This design was run with a modified .lib file in place of the original IHP SG13G2 PDK's. Gate delays, capacitances and power were changed (see the excerpt below), so these are not the results of the original IHP SG13G2. The PDK's .lef, .gds and wire RC files are unchanged.

[config.mk]
export PLATFORM = ihp-sg13g2
export DESIGN_NAME = pass_lock_ctrl
export DESIGN_NICKNAME = d
export VERILOG_FILES = /design/src/rtl/pass_lock_ctrl.sv
export SDC_FILE = /design/constraint.sdc
export NUM_CORES = 1
export LEC_CHECK = 0
export ABC_AREA = 1
export BUFFER_PORTS_ARGS = -buffer_cell sg13g2_buf_4
export CAP_MARGIN = 20
export CORE_ASPECT_RATIO = 1.1
export CORE_MARGIN = 20
export CORE_UTILIZATION = 46
export DETAILED_ROUTE_END_ITERATION = 10
export GPL_TIMING_DRIVEN = 0
export LIB_FILES = /design/modified/sg13g2_stdcell_typ_1p20V_25C.lib
export PLACE_DENSITY = 0.7
export SLEW_MARGIN = 5
export SYNTH_ARGS = -nofsm -noshare
export SYNTH_HDL_FRONTEND = slang
export SYNTH_SLANG_ARGS = --single-unit
export TNS_END_PERCENT = 50
[constraint.sdc]
create_clock -name clk -period 3.15 [get_ports clk]
set_input_delay 0.4725 -clock clk [delete_from_list [all_inputs] [get_ports clk]]
set_output_delay 0.4725 -clock clk [all_outputs]
set_load 0.02 [all_outputs]
[src/rtl/pass_lock_ctrl.sv]
// pass_lock_ctrl: keypad password lock FSM with lockout and relock timers; PASS_LOCK_PW_CHANGE_EN enables the SET state.
module pass_lock_ctrl #(
  parameter int DIGITS = 4,
  parameter logic [4*DIGITS-1:0] DEFAULT_PW = 16'h1234,
  parameter int MAX_ERR = 3,
  parameter int LOCKOUT_CYC = 100,
  parameter int UNLOCK_CYC = 50
) (
  input  logic                clk,
  input  logic                reset_n,
  input  logic                key_valid,
  input  logic [3:0]          key_val,
  input  logic                confirm,
  input  logic                exit_btn,
  input  logic                set_req,
  output logic [1:0]          state,
  output logic                unlocked,
  output logic [2:0]          err_cnt,
  output logic [4*DIGITS-1:0] entry_disp,
  output logic [3:0]          entry_cnt,
  output logic                pw_changed
);
  localparam int W = 4 * DIGITS;
  localparam int TMAX = LOCKOUT_CYC > UNLOCK_CYC ? LOCKOUT_CYC : UNLOCK_CYC;
  localparam int TW = $clog2(TMAX + 1);
  localparam logic [1:0] S_LOCKED = 2'd0, S_OPEN = 2'd1, S_SET = 2'd2, S_LOCKOUT = 2'd3;
  localparam logic [TW-1:0] T_OPEN = TW'(UNLOCK_CYC - 1), T_LOCK = TW'(LOCKOUT_CYC - 1);
  logic [TW-1:0] timer;
  logic [W-1:0]  pw;
  logic          set_en, full, cap, submit, set_go, shift, clr;
`ifdef PASS_LOCK_PW_CHANGE_EN
  assign set_en = set_req;
`else
  logic unused_set;
  assign unused_set = set_req;
  assign set_en = 1'b0;
  assign pw = DEFAULT_PW;
`endif
  assign unlocked = state == S_OPEN;
  always_comb begin
    full = entry_cnt == 4'(DIGITS);
    cap = state == S_LOCKED || state == S_SET;
    submit = cap && confirm && full && !exit_btn;
    set_go = state == S_OPEN && set_en && !exit_btn && !confirm;
    shift = cap && key_valid && key_val <= 4'd9 && !full && !exit_btn && !confirm && !set_en;
    clr = (cap && exit_btn) || submit || set_go;
  end
  always_ff @(posedge clk or negedge reset_n)
    if (!reset_n) begin
      state <= S_LOCKED;
      timer <= '0;
      err_cnt <= '0;
      entry_disp <= '0;
      entry_cnt <= '0;
      pw_changed <= 1'b0;
`ifdef PASS_LOCK_PW_CHANGE_EN
      pw <= DEFAULT_PW;
`endif
    end else begin
      pw_changed <= 1'b0;
      if (clr) begin
        entry_disp <= '0;
        entry_cnt <= '0;
      end else if (shift) begin
        entry_disp <= (entry_disp << 4) | W'(key_val);
        entry_cnt <= entry_cnt + 4'd1;
      end
      case (state)
        S_LOCKED:
          if (submit) begin
            if (entry_disp == pw) begin
              state <= S_OPEN;
              err_cnt <= '0;
              timer <= T_OPEN;
            end else begin
              err_cnt <= err_cnt + 3'd1;
              if (err_cnt + 3'd1 == 3'(MAX_ERR)) begin
                state <= S_LOCKOUT;
                timer <= T_LOCK;
              end
            end
          end
        S_OPEN:
          if (exit_btn || (!set_go && timer == '0)) begin
            state <= S_LOCKED;
            timer <= '0;
          end else if (set_go) begin
            state <= S_SET;
            timer <= '0;
          end else timer <= timer - 1'b1;
`ifdef PASS_LOCK_PW_CHANGE_EN
        S_SET:
          if (exit_btn) begin
            state <= S_OPEN;
            timer <= T_OPEN;
          end else if (submit) begin
            pw <= entry_disp;
            pw_changed <= 1'b1;
            state <= S_LOCKED;
          end
`endif
        S_LOCKOUT:
          if (timer == '0) begin
            state <= S_LOCKED;
            err_cnt <= '0;
          end else timer <= timer - 1'b1;
        default: state <= S_LOCKED;
      endcase
    end
endmodule
[ihp-sg13g2_excerpts/config.mk]
# From ihp-sg13g2/config.mk (excerpt)
# A value set with ?= is a default, which the design's own settings replace.
export DONT_USE_CELLS += \
sg13g2_lgcp_1 \
sg13g2_sighold \
sg13g2_slgcp_1 \
sg13g2_dfrbp_2
export IO_PLACER_V ?= Metal2
export IO_PLACER_H ?= Metal3
export MIN_ROUTING_LAYER    ?= Metal2
export MAX_ROUTING_LAYER    ?= Metal5
[ihp-sg13g2_excerpts/tech.lef]
# From ihp-sg13g2/lef/sg13g2_tech.lef (excerpt)
LAYER Metal2
  TYPE ROUTING ;
  DIRECTION VERTICAL ;
  PITCH 0.48 ;
  WIDTH 0.20 ;
END Metal2
LAYER Metal3
  TYPE ROUTING ;
  DIRECTION HORIZONTAL ;
  PITCH 0.42 ;
  WIDTH 0.20 ;
END Metal3
LAYER Metal4
  TYPE ROUTING ;
  DIRECTION VERTICAL ;
  PITCH 0.48 ;
  WIDTH 0.20 ;
END Metal4
LAYER Metal5
  TYPE ROUTING ;
  DIRECTION HORIZONTAL ;
  PITCH 0.42 ;
  WIDTH 0.20 ;
END Metal5
# From ihp-sg13g2/lef/sg13g2_stdcell.lef (excerpt)
SITE CoreSite
  CLASS CORE ;
  SIZE 0.48 BY 3.78 ;
END CoreSite
[ihp-sg13g2_excerpts/setRC.tcl]
# From ihp-sg13g2/setRC.tcl (excerpt)
# kohm/um and pF/um, for estimates until the routed wires are extracted.
set_layer_rc -layer Metal2 -resistance 2.53519E-03 -capacitance 1.69121E-04
set_layer_rc -layer Metal3 -resistance 1.54329E-03 -capacitance 1.82832E-04
set_layer_rc -layer Metal4 -resistance 6.31424E-04 -capacitance 1.66454E-04
set_layer_rc -layer Metal5 -resistance 6.84051E-04 -capacitance 8.57431E-05
set_wire_rc -signal -resistance 2.07259E-03 -capacitance 1.73072E-04
set_wire_rc -clock -resistance 2.48603E-03 -capacitance 1.44812E-04
[ihp-sg13g2_excerpts/modified/cells.lib]
/* Modified .lib (not the original IHP SG13G2 values) */
/* An excerpt, not the whole library; the values are the modified ones that the flow read. It holds,
   for a selection of cell families, the type with the most instances after synthesis of run 1. Some
   cells of the worst setup path after synthesis of run 1 are included. Some of that path's arcs
   have their delay table, with only the index points near the path's slews and loads. Where several
   tables fit an arc's edges, the slowest sets its delay; tables that set no delay on this path are
   left out. The other tables are samples, cut to their first index points. Other cells, attributes
   and tables are omitted. */
/* /design/modified/sg13g2_stdcell_typ_1p20V_25C.lib (modified) */
library (sg13g2_stdcell_typ_1p20V_25C) {
  delay_model : table_lookup;
  capacitive_load_unit (1,pf);
  leakage_power_unit : "1pW";
  time_unit : "1ns";
  voltage_unit : "1V";
  nom_voltage : 1.2;
  power_lut_template (POWER_7x7ds1) {
    variable_1 : input_transition_time;
    variable_2 : total_output_net_capacitance;
  }
  lu_table_template (TIMING_DELAY_7x7ds1) {
    variable_1 : input_net_transition;
    variable_2 : total_output_net_capacitance;
  }
  power_lut_template (passive_POWER_7x1ds1) {
    variable_1 : input_transition_time;
  }
  cell (sg13g2_a21oi_1) {
    area : 9.072;
    cell_leakage_power : 144.241;
    pin (Y) {
      direction : "output";
      function : "!((A1*A2)+B1)";
      timing () {
        related_pin : "A1";
        timing_sense : negative_unate;
        timing_type : combinational;
        cell_rise (TIMING_DELAY_7x7ds1) {
          index_1 ("0.0186, 0.0966, 0.174");
          index_2 ("0.001, 0.0234");
          values ( \
            "0.0347135, 0.13224", \
            "0.0537594, 0.15626", \
            "0.0641851, 0.176454" \
          );
        }
      }
    }
    pin (A1) {
      direction : "input";
      capacitance : 0.00265225;
      rise_capacitance : 0.00262761;
      fall_capacitance : 0.00267689;
    }
    pin (A2) {
      direction : "input";
      capacitance : 0.00268355;
      rise_capacitance : 0.00272432;
      fall_capacitance : 0.00264278;
    }
    pin (B1) {
      direction : "input";
      capacitance : 0.0025329;
      rise_capacitance : 0.00259494;
      fall_capacitance : 0.00247086;
    }
  }
  cell (sg13g2_and2_1) {
    area : 9.072;
    cell_leakage_power : 111.464;
    pin (X) {
      direction : "output";
      function : "(A*B)";
      timing () {
        related_pin : "A";
        timing_sense : positive_unate;
        timing_type : combinational;
        cell_rise (TIMING_DELAY_7x7ds1) {
          index_1 ("0.0186, 0.0966, 0.174");
          index_2 ("0.001, 0.0234");
          values ( \
            "0.0662975, 0.135082", \
            "0.0984872, 0.168245", \
            "0.119611, 0.190195" \
          );
        }
      }
    }
    pin (A) {
      direction : "input";
      capacitance : 0.00251713;
      rise_capacitance : 0.00251893;
      fall_capacitance : 0.00251533;
    }
    pin (B) {
      direction : "input";
      capacitance : 0.00251076;
      rise_capacitance : 0.0025636;
      fall_capacitance : 0.00245791;
    }
  }
  cell (sg13g2_buf_1) {
    area : 7.2576;
    cell_leakage_power : 133.484;
    pin (X) {
      direction : "output";
      function : "A";
      timing () {
        related_pin : "A";
        timing_sense : positive_unate;
        timing_type : combinational;
        cell_rise (TIMING_DELAY_7x7ds1) {
          index_1 ("0.0186, 0.0966");
          index_2 ("0.0234, 0.039, 0.0648");
          values ( \
            "0.08418, 0.11599, 0.168498", \
            "0.108936, 0.140799, 0.193224" \
          );
        }
      }
    }
    pin (A) {
      direction : "input";
      capacitance : 0.00221812;
      rise_capacitance : 0.00224688;
      fall_capacitance : 0.00218937;
    }
  }
  cell (sg13g2_dfrbpq_1) {
    area : 48.9888;
    cell_leakage_power : 347.151;
    pin (Q) {
      direction : "output";
      function : "IQ";
      timing () {
        related_pin : "CLK";
        timing_sense : non_unate;
        timing_type : rising_edge;
        cell_rise (TIMING_DELAY_7x7ds1) {
          index_1 ("0.0186, 0.0966, 0.174");
          index_2 ("0.001, 0.0234");
          values ( \
            "0.200079, 0.283592", \
            "0.24817, 0.332419", \
            "0.281027, 0.36512" \
          );
        }
      }
    }
    pin (CLK) {
      direction : "input";
      capacitance : 0.00249271;
      rise_capacitance : 0.00267242;
      fall_capacitance : 0.00228306;
      internal_power () {
        rise_power (passive_POWER_7x1ds1) {
          index_1 ("0.0186, 0.0966");
          values ( \
            "0.0134771, 0.0130058" \
          );
        }
      }
    }
    pin (D) {
      direction : "input";
      capacitance : 0.00127766;
      rise_capacitance : 0.00126858;
      fall_capacitance : 0.00128675;
    }
    pin (RESET_B) {
      direction : "input";
      capacitance : 0.00457799;
      rise_capacitance : 0.00458693;
      fall_capacitance : 0.00457054;
    }
    ff (IQ,IQN) {
      clear : "RESET_B'";
      clocked_on : "CLK";
      next_state : "D";
    }
  }
  cell (sg13g2_inv_1) {
    area : 5.4432;
    cell_leakage_power : 48.5125;
    pin (Y) {
      direction : "output";
      function : "!(A)";
      timing () {
        related_pin : "A";
        timing_sense : negative_unate;
        timing_type : combinational;
        cell_rise (TIMING_DELAY_7x7ds1) {
          index_1 ("0.0186, 0.0966, 0.174");
          index_2 ("0.001, 0.0234, 0.039");
          values ( \
            "0.0255002, 0.105272, 0.15889", \
            "0.0493934, 0.15795, 0.213704", \
            "0.0613295, 0.199677, 0.261934" \
          );
        }
      }
    }
    pin (A) {
      direction : "input";
      capacitance : 0.00223661;
      rise_capacitance : 0.00227698;
      fall_capacitance : 0.00219625;
    }
  }
  cell (sg13g2_nand2_1) {
    area : 7.2576;
    cell_leakage_power : 85.3079;
    pin (Y) {
      direction : "output";
      function : "!(A*B)";
      timing () {
        related_pin : "A";
        timing_sense : negative_unate;
        timing_type : combinational;
        cell_fall (TIMING_DELAY_7x7ds1) {
          index_1 ("0.0186, 0.0966");
          index_2 ("0.001, 0.0234");
          values ( \
            "0.0313553, 0.129108", \
            "0.0550484, 0.172223" \
          );
        }
      }
      internal_power () {
        related_pin : "B";
        rise_power (POWER_7x7ds1) {
          index_1 ("0.0186, 0.0966, 0.174");
          index_2 ("0.001, 0.0234, 0.039");
          values ( \
            "0.00245523, 0.00264093, 0.00260987", \
            "0.00226322, 0.00246959, 0.00247613", \
            "0.00240965, 0.00239197, 0.00243868" \
          );
        }
      }
    }
    pin (A) {
      direction : "input";
      capacitance : 0.0026262;
      rise_capacitance : 0.00266415;
      fall_capacitance : 0.00258824;
    }
    pin (B) {
      direction : "input";
      capacitance : 0.00271009;
      rise_capacitance : 0.00281739;
      fall_capacitance : 0.00260278;
    }
  }
  cell (sg13g2_nor2_1) {
    area : 7.2576;
    cell_leakage_power : 83.7527;
    pin (Y) {
      direction : "output";
      function : "!(A+B)";
    }
    pin (A) {
      direction : "input";
      capacitance : 0.00240214;
      rise_capacitance : 0.00237962;
      fall_capacitance : 0.00242465;
    }
    pin (B) {
      direction : "input";
      capacitance : 0.00230606;
      rise_capacitance : 0.00236429;
      fall_capacitance : 0.00224782;
    }
  }
  cell (sg13g2_nor4_1) {
    area : 10.8864;
    pin (Y) {
      direction : "output";
      function : "!(A+B+C+D)";
      timing () {
        related_pin : "B";
        timing_sense : negative_unate;
        timing_type : combinational;
        cell_rise (TIMING_DELAY_7x7ds1) {
          index_1 ("0.0186, 0.0966");
          index_2 ("0.001, 0.0234");
          values ( \
            "0.120961, 0.411819", \
            "0.148278, 0.440477" \
          );
        }
      }
    }
    pin (A) {
      direction : "input";
      capacitance : 0.00235953;
      rise_capacitance : 0.0023324;
      fall_capacitance : 0.00238666;
    }
    pin (B) {
      direction : "input";
      capacitance : 0.00237237;
      rise_capacitance : 0.00236516;
      fall_capacitance : 0.00237957;
    }
    pin (C) {
      direction : "input";
      capacitance : 0.00234814;
      rise_capacitance : 0.00235907;
      fall_capacitance : 0.0023372;
    }
    pin (D) {
      direction : "input";
      capacitance : 0.00223775;
      rise_capacitance : 0.00231032;
      fall_capacitance : 0.00216518;
    }
  }
  cell (sg13g2_o21ai_1) {
    area : 9.072;
    cell_leakage_power : 88.648;
    pin (Y) {
      direction : "output";
      function : "!((A1+A2)*B1)";
      timing () {
        related_pin : "B1";
        timing_sense : negative_unate;
        timing_type : combinational;
        when : "(!A1 * A2)";
        cell_rise (TIMING_DELAY_7x7ds1) {
          index_1 ("0.0186, 0.0966");
          index_2 ("0.001, 0.0234, 0.039");
          values ( \
            "0.0306672, 0.12152, 0.182697", \
            "0.0584906, 0.17229, 0.234797" \
          );
        }
      }
      internal_power () {
        related_pin : "B1";
        rise_power (POWER_7x7ds1) {
          index_1 ("0.0186, 0.0966");
          index_2 ("0.001, 0.0234, 0.039");
          values ( \
            "0.00177792, 0.00231708, 0.00230907", \
            "0.00161691, 0.00206929, 0.0021102" \
          );
        }
      }
    }
    pin (A1) {
      direction : "input";
      capacitance : 0.00333783;
      rise_capacitance : 0.00342954;
      fall_capacitance : 0.00324613;
    }
    pin (A2) {
      direction : "input";
      capacitance : 0.00330719;
      rise_capacitance : 0.00349226;
      fall_capacitance : 0.00312212;
    }
    pin (B1) {
      direction : "input";
      capacitance : 0.00317753;
      rise_capacitance : 0.00326662;
      fall_capacitance : 0.00308844;
    }
  }
  cell (sg13g2_or3_1) {
    area : 12.7008;
    cell_leakage_power : 134.115;
    pin (X) {
      direction : "output";
      function : "(A+B+C)";
      timing () {
        related_pin : "A";
        timing_sense : positive_unate;
        timing_type : combinational;
        cell_rise (TIMING_DELAY_7x7ds1) {
          index_1 ("0.0186, 0.0966, 0.174");
          index_2 ("0.001, 0.0234, 0.039");
          values ( \
            "0.050354, 0.103114, 0.137207", \
            "0.0822448, 0.135312, 0.169375", \
            "0.103926, 0.157845, 0.191878" \
          );
        }
      }
    }
    pin (A) {
      direction : "input";
      capacitance : 0.00217915;
      rise_capacitance : 0.00218804;
      fall_capacitance : 0.00217027;
    }
    pin (B) {
      direction : "input";
      capacitance : 0.00212321;
      rise_capacitance : 0.00215408;
      fall_capacitance : 0.00209234;
    }
    pin (C) {
      direction : "input";
      capacitance : 0.00201859;
      rise_capacitance : 0.00209949;
      fall_capacitance : 0.0019377;
    }
  }
  cell (sg13g2_tielo) {
    area : 7.2576;
    cell_leakage_power : 53.2202;
    pin (L_LO) {
      direction : "output";
      function : "0";
    }
  }
  cell (sg13g2_xnor2_1) {
    area : 14.5152;
    cell_leakage_power : 173.343;
    pin (Y) {
      direction : "output";
      function : "!(A^B)";
      timing () {
        related_pin : "A";
        timing_sense : non_unate;
        timing_type : combinational;
        cell_rise (TIMING_DELAY_7x7ds1) {
          index_1 ("0.0186, 0.0966, 0.174");
          index_2 ("0.001, 0.0234");
          values ( \
            "0.0500444, 0.171502", \
            "0.0753828, 0.201096", \
            "0.0911234, 0.226658" \
          );
        }
      }
    }
    pin (A) {
      direction : "input";
      capacitance : 0.00584666;
      rise_capacitance : 0.00588118;
      fall_capacitance : 0.00581214;
    }
    pin (B) {
      direction : "input";
      capacitance : 0.00529184;
      rise_capacitance : 0.00531399;
      fall_capacitance : 0.00526969;
    }
  }
}
The following results are with the modified .lib, not the original.
== Word-level counts from Yosys, hierarchy flattened ==
Cells that the tools add are included.
Word-level totals
  flip-flop bits (word level): 32
  latch bits: 0
  RAM bits: 0
  ROM bits: 0
  input bits: 10
  output and inout port bits: 27
  word-level logic and storage cells: 64
  memories: 0
Operators by class
  add/subtract/negate cells: 3
  multiply operators: 0
  div/mod/pow operators: 0
  $lt $le $gt $ge: 1
  eq/ne operators: 11
  shifts and indexed selects: 0
  mux-type cells: 20
  bitwise logic cells: 1
  reductions and logical operators: 23
Operators by type and width (count)
  $mux 7: 5
  $mux 16: 2
  $pmux 7 s3: 1
  $eq 16x13->1 const B: 1
  $or 16x4->16: 1
  $mux 2: 5
  $logic_and 1x1->1: 9
  $mux 3: 3
  $mux 4: 2
  $reduce_and 4->1: 2
  $logic_not 7->1: 1
  $sub 7x1->7 const B: 1
  $ne 2x2->1 const B: 3
  $pmux 2 s3: 1
  $pmux 3 s2: 1
  $add 4x1->4 const B: 1
  $eq 2x2->1 const B: 2
  $eq 4x3->1 const B: 1
  $le 4x4->1 const B: 1
  $reduce_bool 2->1: 2
  $add 3x1->3 const B: 1
  $eq 3x2->1 const B: 1
  $logic_not 1->1: 3
  $logic_or 1x1->1: 3
  6 further kinds: 6

== Depth between registers and ports, before layout ==
Gate-level depths: netlist of run 1.
  depth after elaboration: 9
  mapped depth: 10
  mapped depth without buffers: 10

== Worst setup path after synthesis of run 1 ==
Ideal clock, no wire load.
  path kind: in2reg
  from: input exit_btn
  to: register entry_disp[8]
  setup time: 0.166 ns
  data arrival time: 1.101 ns
  setup slack: 1.883 ns
  stages: 6
  path buffers: 1
  cell sequence: nor4_1 nand2_2 inv_1 buf_1 nand2_1 o21ai_1
On the way
  longest elaborated chain between the ends: 4
  elaborated cells between the ends (all ways): 8
  those cells by class: 1 x mux; 7 x reduce/logical
RTL lines
  from (decl): line 14  | input logic exit_btn,
  $logic_not 1->1: line 43, 45
  $logic_and 1x1->1, on equally long branches: line 43, 45
  $logic_or 1x1->1 or $logic_and 1x1->1 (tied branches): line 46, 45
  $mux 16 or $reduce_bool 2->1 (tied branches)
  to (signal assigned): line 65  | entry_disp <= (entry_disp << 4) | W'(key_val);
  to (decl): line 19  | output logic [4*DIGITS-1:0] entry_disp,
Parallel ways exist; a longest one is shown, timed or not.
A chain may end at the register's enable or synchronous reset.

== Final worst setup path of run 1 ==
  from: register entry_cnt[0]
  to: register entry_disp[0]
On the way
  longest elaborated chain between the ends: 6
  elaborated cells between the ends (all ways): 10
  those cells by class: 1 x eq/ne; 1 x mux; 8 x reduce/logical
RTL lines
  from (decl): line 20  | output logic [3:0] entry_cnt,
  from (signal assigned): line 66  | entry_cnt <= entry_cnt + 4'd1;
  $eq 4x3->1 *: line 41  | full = entry_cnt == 4'(DIGITS);
  $logic_not 1->1: line 45  | shift = cap && key_valid && key_val <= 4'd9 && !full && !exit_btn && !confirm && !set_en;
  $logic_and 1x1->1 (3 in series): line 45
  $reduce_bool 2->1 (no line)
Mark *: on every way between the ends. The rest lies on a longest branch, timed or not.

== Cells and area after synthesis of run 1, for the excerpt's cell types ==
Instances and area
  dfrbpq_1: count 32, area of all instances 1567.6 sq um
  inv_1: count 32, area of all instances 174.2 sq um
  nand2_1: count 30, area of all instances 217.7 sq um
  o21ai_1: count 23, area of all instances 208.7 sq um
  a21oi_1: count 15, area of all instances 136.1 sq um
  nor2_1: count 14, area of all instances 101.6 sq um
  and2_1: count 4, area of all instances 36.3 sq um
  xnor2_1: count 3, area of all instances 43.5 sq um
  nor4_1: count 2, area of all instances 21.8 sq um
  buf_1: count 2, area of all instances 14.5 sq um
  or3_1: count 1, area of all instances 12.7 sq um
  tielo: count 1, area of all instances 7.3 sq um
  other types (17): count 40, area of all instances 408.2 sq um
  total: count 199, area of all instances 2950.1 sq um

== Worst setup path after synthesis of run 1, arc by arc ==
Ideal clock, no wire load.
Start of the path
  path kind: in2reg
  arrival at the input port: 0.4725 ns
Arc by arc
  nor4_1: timing arc B -> Y, edge in and out fall -> rise, slew at the input 0.0000 ns, load capacitance 0.0054 pF, arc delay 0.1717 ns
  nand2_2: timing arc B -> Y, edge in and out rise -> fall, slew at the input 0.1714 ns, load capacitance 0.0253 pF, arc delay 0.1451 ns
  inv_1: timing arc A -> Y, edge in and out fall -> rise, slew at the input 0.1046 ns, load capacitance 0.0102 pF, arc delay 0.0966 ns
  buf_1: timing arc A -> X, edge in and out rise -> rise, slew at the input 0.0795 ns, load capacitance 0.0264 pF, arc delay 0.1096 ns
  nand2_1: timing arc A -> Y, edge in and out rise -> fall, slew at the input 0.0846 ns, load capacitance 0.0031 pF, arc delay 0.0620 ns
  o21ai_1: timing arc B1 -> Y, edge in and out fall -> rise, slew at the input 0.0506 ns, load capacitance 0.0013 pF, arc delay 0.0433 ns
At the end point
  data arrival time: 1.1008 ns
  required time: 2.9837 ns
  setup slack: 1.8828 ns

The following results are with the modified .lib, not the original.
==> impl_results.md, run 1 <==
- Crit end category: flip-flop
- Width of the die: 116.4 um
- CTS sink cnt: 32
- Post-synthesis cell area: 2950 um^2
- Post-Synthesis Cells: 199
- Starting density of the core: 0.4901
- Largest net degree at the start of global routing: 9
- Seq/Total Area, Yosys: 0.5314
- Max-Cap Viols: 0
- Hold buffers post-CTS: 0
- Worst Tran Pin Value: 0.1994 ns
- Routed wl Metal3: 2438 um
- CP required: 3.13 ns
- Final Hold Viols: 0
- Total CTS buffers: 9
- Post-CTS Setup Repair Bufs: 0
- Worst Setup Path Type: flip-flop to flip-flop
- Pwr Density: 259.3 nW/um^2
- Crit path max-delay family: buffers and inverters
- Core ar.: 6020 um^2
- Avg Synthesized Cell Area: 14.83 um^2
- Total GRT Usage: 0.05894
- Routed WL: 5578 um
- Yosys top cell by area: dfrbpq_1
- CP bufs+invs: 6
- WP data arrival: 1.56 ns
- Pre-antenna DRT Iters: 4
- Detail Placement HPWL: 4348 um
- Class of the worst hold path: flip-flop to flip-flop
- Switching Share: 0.1148
- Layout area overhead: 23.62%
- First-pass GRT wire length: 9288 um
- Ratio of cells with drive above 1 in the final layout: 0.2103
- Setup TNS: 0 ns
- Net Sw Power: 108.6 uW
- Fill cells: 337
- Detailed Route Iter0 Violations: 83
- Initial antenna violation count: 0
- Final min period: 1.583 ns
- Ant diodes: 0
- Max VDD drop: 3572 uV
- Syn Nets: 209
- Flops & latches, synth: 32
- Clock Power Share: 0.243
- RSZ-0062 raised after global routing: false
- Highest Clock Rate: 0.6318 GHz
- Yosys warning count: 1
- Routed len/inst: 22.13 um
- Clock latency on the worst-skew pair: 0.15 ns
- Total global routing overflow: 0
- Synth area leaders: dfrbpq_1, nand2_1, o21ai_1, inv_1, a21oi_1
- Prevailing post-synth register cell: dfrbpq_1
- Post-synth top area share: 0.5314
- Crit-path cells: inv_1, nand2_1, nor3_1, nor2b_1, nand2_2, buf_1, nand2b_1, buf_2, buf_1, buf_4, buf_1, o21ai_1
- Drt via density: 5.492
- H-Tree Depth: 3
- Gpl congestion: 0.5003
- Via Count: 1384
- Status: complete, no violations
- Final setup viols: 0
- Int Power: 837.0 uW
- Port Buffers: 34
- Combinational Power Share: 0.046
- Die Area: 14430 um^2
- CP dominant cell by count: buf_1
- CTS tree: built
- # resized after CTS: 0
- DRT antenna net count: 0
- Slew HR: 0.9205
- Clk pin slew, worst setup/hold paths: 0.03 ns
- Slowest cell on the critical path: dfrbpq_1
- Fin. max-slew vios: 0
- Vias in the first global route: 1469
- Max-fanout violation count: 0
- DRC viols: 0
- Io pins: 37
- Clk root buf: buf_4
- Netlist cell types: 29
- Metal4 wire length: 65 um
- Layout Nets: 264
- Leak: 0.1546 uW
- Hold slack: 0.3497 ns
- Critical path startpoint category: flip-flop
- Clk buf depth: 2
- Die H: 124.0 um
- Metal2 WL: 3075 um
- Row count: 21
- Tap Cells: 0
- Clock skew: 0.002101 ns
- CP peak stage delay: 0.25 ns
- Seq pwr share: 0.710
- Final critical-path share of the clock period: 0.5025
- Commonest cells post-synth: dfrbpq_1, inv_1, nand2_1
- Worst-path maximum fanout: 8
==> tightest hold or removal path: cells and delay by family (launching register included) <==
family / cells / cell delay [ns]
DFF: 1 / 0.22
and+or+nand+nor: 2 / 0.08
==> per-layer routing <==
layer   GRT usage  share of wire
Metal5          0              0
Metal3    0.08902           0.44
Metal4          0          0.012
Metal2     0.1551           0.55
==> power by group through the flow <==
stage | logic, uW | registers, uW | clock network [uW]
after floorplan | 14.8 | 679 | 0
after global placement | 40.8 | 677 | 0
after detailed placement | 44.4 | 677 | 0
after CTS | 44.6 | 672 | 234
after global routing | 48.3 | 672 | 254
final | 43.9 | 672 | 230
==> cell families after synthesis <==
family                    share of synthesized area
DFF                                          0.5314
other                                      0.002460
and+or+nand+nor                              0.2423
buffers and inverters                       0.07565
xor gates and xnor gates                    0.01968
AOI/OAI and AO/OA                            0.1285
==> path summary, 6_finish.rpt <==
check / from / end / slack, ns / cells after the start
max in group asynchronous: reset_n / entry_disp[2] / 2.30 / 3
min in group asynchronous: reset_n / timer[6] / 0.61 / 2
setup / recovery: entry_cnt[0] / entry_disp[0] / 1.57 / 12
hold reg to reg: timer[2] / timer[2] / 0.35 / 2
hold / removal: timer[2] / timer[2] / 0.35 / 2
setup reg to reg: entry_cnt[0] / entry_disp[0] / 1.57 / 12
==> state kept, by name, summed over array words and instances, names as in the netlist <==
name / cells
entry_disp: 16
timer: 7
entry_cnt: 4
err_cnt: 3
state: 2
==> metrics by stage <==
stage	setup slack [ns]	power [uW]	utilization	cells	cell area [um^2]
6_report	1.567	945.8	0.6058	252	3647
4_1_cts	1.569	950.4	0.6058	252	3647
3_3_place_gp	1.611	717.4	0.5720	233	3444
5_1_grt	1.353	973.8	0.6058	252	3647
3_5_place_dp	1.448	721.1	0.5841	243	3516
2_1_floorplan	1.883	693.9	-	199	2950
==> layout make-up <==
type,count,area (um^2),share of cell area
Buffer,4,38.10,0.01045
Tie cell,1,7.258,0.001990
Sequential cell,32,1568,0.4299
Clock buffer,9,130.6,0.03582
Multi-Input combinational cell,129,1152,0.3159
Timing Repair Buffer,44,566.1,0.1552
Inverter,33,185.1,0.05075
==> layout by cell type, fill, tap and decap left out, types with 2 or more instances in the layout <==
cell      instances
dfrbpq_1         32
nor2_2            2
nand2_2           2
nor3_1            5
nand3_1           6
buf_4            44
buf_1            12
nand2_1          30
xnor2_1           3
inv_1            32
and2_1            4
nand4_1           4
nor4_1            2
nor2_1           14
o21ai_1          23
a21oi_1          15
nand2b_1          9
a22oi_1           2
Power figures use the tool's default switching activity.
==> run 2: changes to the inputs <==
ABC_AREA = 0   (was 1)
PLACE_DENSITY = 0.69   (was 0.7)
clock period = 1.5 ns   (was 3.15 ns; I/O delays follow)
The following results are with the modified .lib, not the original.
==> run 2 against run 1 <==
Effect of this change:
- synthesized cell count shrank 6.0%
- wire length increased by 17%
- clock power increased by 110%
- critical endpoint is now entry_disp[2]
==> impl_results.md, run 2 <==
- Max-Cap Viols: 0 (unchanged)
- Commonest cells after routing, fill and taps aside: buf_4, dfrbpq_1, buf_1
- Status: complete, no violations
- Netlist cell types: 28 (-3.4%)
- Seq/Total Area, Yosys: 0.4932 (-0.03822)
- Routed WL: 6538 um (+17%)
- Starting density of the core: 0.4856 (-0.004467)
- Yosys top cell by area: dfrbpq_1
- Routed wl Metal3: 2757 um (+13%)
- Yosys warning count: 1 (unchanged)
- Die H: 127.2 um (+2.6%)
- Max VDD drop: 3875 uV (+8.5%)
- First-pass GRT wire length: 10440 um (+12%)
- Detailed Route Iter0 Violations: 102 (+23%)
- Setup TNS: 0 ns (unchanged)
- Highest Clock Rate: 0.7153 GHz (+13%)
- Final setup viols: 0 (unchanged)
- Metal2 WL: 3474 um (+13%)
- Layout area overhead: 23.92%
- Clock skew: 0.006188 ns (+0.004087 ns)
- Max reg flops: 16 (unchanged)
- Synth area leaders: dfrbpq_1, mux2_1, nor2b_1, o21ai_1, a221oi_1
- CP dominant cell by count: buf_2
- Cells after DPL: 234 (-3.7%)
- Most flop-heavy register: entry_disp
- CP peak stage delay: 0.26 ns (about the same)
- Width of the die: 119.3 um (+2.5%)
- Fill cells: 342 (+1.5%)
- H-Tree Depth: 3 (unchanged)
- Fin. max-slew vios: 0 (unchanged)
- DRT antenna net count: 0 (unchanged)
- Routed len/inst: 26.47 um (+20%)
- Metal4 wire length: 305 um (+370%)
- Via Count: 1550 (+12%)
- Crit-path cells: nor2_1, and4_1, nor2b_1, buf_2, buf_2, buf_8, buf_2, mux2_1, nor2b_1
- Detail Placement HPWL: 5113 um (+18%)
- Ratio of cells with drive above 1 in the final layout: 0.2146 (+0.004257)
- CP required: 1.49 ns (-1.64 ns)
- Top flop regs: entry_disp (16), timer (7), entry_cnt (4)
- Total CTS buffers: 9 (unchanged)
- Class of the worst hold path: input pin to flip-flop
- Post-synth top area share: 0.4932 (-0.03822)
- Clk root buf: buf_4
- Clk buf depth: 2 (unchanged)
- CTS sink cnt: 32 (unchanged)
- Leak: 0.1745 uW (+13%)
- Flops & latches, synth: 32 (unchanged)
- Critical path startpoint category: flip-flop
- Avg Synthesized Cell Area: 17.00 um^2 (+15%)
- Worst Setup Path Type: flip-flop to flip-flop
- Max-fanout violation count: 0 (unchanged)
- CTS tree: built
- Io pins: 37 (unchanged)
- Layout Nets: 259 (-1.9%)
- Row count: 22 (+4.8%)
- Total GRT Usage: 0.06370 (+0.004764)
- Total Power: 1966 uW (+110%)
- Core ar.: 6546 um^2 (+8.7%)
- Gpl congestion: 0.5095 (+1.8%)
- Initial antenna violation count: 0 (unchanged)
- Hold slack: 0.2302 ns (-0.1195 ns)
- Die Area: 15170 um^2 (+5.1%)
- Total global routing overflow: 0 (unchanged)
- WP data arrival: 1.39 ns (-0.17 ns)
- Most numerous cell in the Yosys netlist: dfrbpq_1
- Vias in the first global route: 1570 (+6.9%)
- Final min period: 1.398 ns (-0.1848 ns)
- Drt via density: 6.275 (+14%)
- Commonest non-fill, non-tap cell in the layout: buf_4
- Commonest cells post-synth: dfrbpq_1, nor2b_1, o21ai_1
- Clk pin slew, worst setup/hold paths: 0.02 ns (about the same)
- Tap Cells: 0 (unchanged)
- Slew HR: 0.8818 (-0.03869)
- Sequential cell area: 1571 um^2 (+0.23%)
- Worst Tran Pin Value: 0.2964 ns (+0.09701 ns)
- Pwr Density: 499.2 nW/um^2 (+92%)
- Non-Filler Instances: 247 (-2.0%)
- Largest net degree at the start of global routing: 9 (unchanged)
- Ant diodes: 0 (unchanged)
- Worst-path maximum fanout: 8 (unchanged)
- Post-Synthesis Cells: 187 (-6.0%)
- Prevailing post-synth register cell: dfrbpq_1
- Final critical-path share of the clock period: 0.9320 (+0.4296)
- Post-synthesis cell area: 3179 um^2 (+7.7%)
- Pre-antenna DRT Iters: 4 (unchanged)
- R2r setup slk: 0.10 ns (-1.47 ns)
- Crit end category: flip-flop
- Port Buffers: 34 (unchanged)
- Final Hold Viols: 0 (unchanged)
- Footprint of the multi-input gates: 1482 um^2 (+29%)
- RSZ-0062 raised after global routing: false
- DRC viols: 0 (unchanged)
- Clock latency on the worst-skew pair: 0.15 ns (about the same)
- Syn Nets: 197 (-5.7%)
- Util after Layout: 0.6017 (-0.004069)
- Slowest cell on the critical path: dfrbpq_2
==> run 2: cell types whose count changed after synthesis, sizes merged, moves of 2 or more <==
cell    change
a221oi      +9
or4         +2
o21ai       -7
mux2       +15
buf         +4
nor4        +3
and4        +3
inv        -24
nor2b      +17
a21oi      -11
nand2      -17
nor3        -4
nand3b      +2
==> run 2: timing repair <==
item	CTS	global route
setup endpoints to repair	5	10
setup buffers	0	4
gates cloned	0	0
resized for setup	3	2
hold buffers	0	0
hold endpoints to repair	0	0
pin swaps	0	2
==> run 2: worst paths after layout <==
check / endpoint / start / cells past startpoint
worst max-delay path: entry_disp[2] / state[0] / 9
worst min-delay path: entry_disp[0] / key_val[0] / 3
worst max register to register: entry_disp[2] / state[0] / 9
worst min register to register: timer[1] / timer[1] / 1
max in group asynchronous: entry_cnt[1] / reset_n / 4
min in group asynchronous: timer[4] / reset_n / 2
==> run 2: metal layers <==
layer / GRT usage / vias up
Metal1: - / 805
Metal4: 0 / 2
Metal5: 0 / -
Metal3: 0.09162 / 44
Metal2: 0.1744 / 699
==> run 2: worst max-delay path: cells and delay by family (launching register included) <==
family                 cells  cell delay, ns
and+or+nand+nor            4            0.42
muxes                      1            0.23
DFF                        1            0.26
buffers and inverters      4            0.34
==> run 2: stage by stage <==
step	setup slack, ns	area, um^2
6_report	0.1019	3939
5_1_grt	0.003175	3939
4_1_cts	0.01385	3903
3_5_place_dp	-0.2347	3767
3_3_place_gp	0.08424	3672
2_1_floorplan	0.2323	3179
==> run 2: kinds of logic (layout without fill, tap and decap cells) <==
logic type	Yosys count	after routing	share of synthesized area
multiplexers	15	15	0.08562
AND/OR/NAND/NOR	85	85	0.2483
AO/OA/AOI/OAI	33	33	0.1130
flip-flops	32	32	0.4932
other	1	1	0.002283
XOR/XNOR	4	4	0.01827
buffers and inverters	17	77	0.03938
==> run 2: layout make-up <==
| class | instances | share of cell area |
|---|---|---|
| flip-flops and latches | 32 | 0.3989 |
| plain buffers | 8 | 0.01935 |
| clock buffers | 9 | 0.03316 |
| multi-input cells | 137 | 0.3763 |
| repair buffers | 51 | 0.1580 |
| inverters | 9 | 0.01244 |
| tie cells | 1 | 0.001842 |
==> run 2: report_power, final <==
| group | internal, uW | total, uW | switching [uW] |
|---|---|---|---|
| clock | 305 | 485 | 180 |
| combinational | 41.6 | 75.3 | 33.7 |
| sequential | 1400 | 1410 | 3.05 |
| total | 1750 | 1970 | 216 |
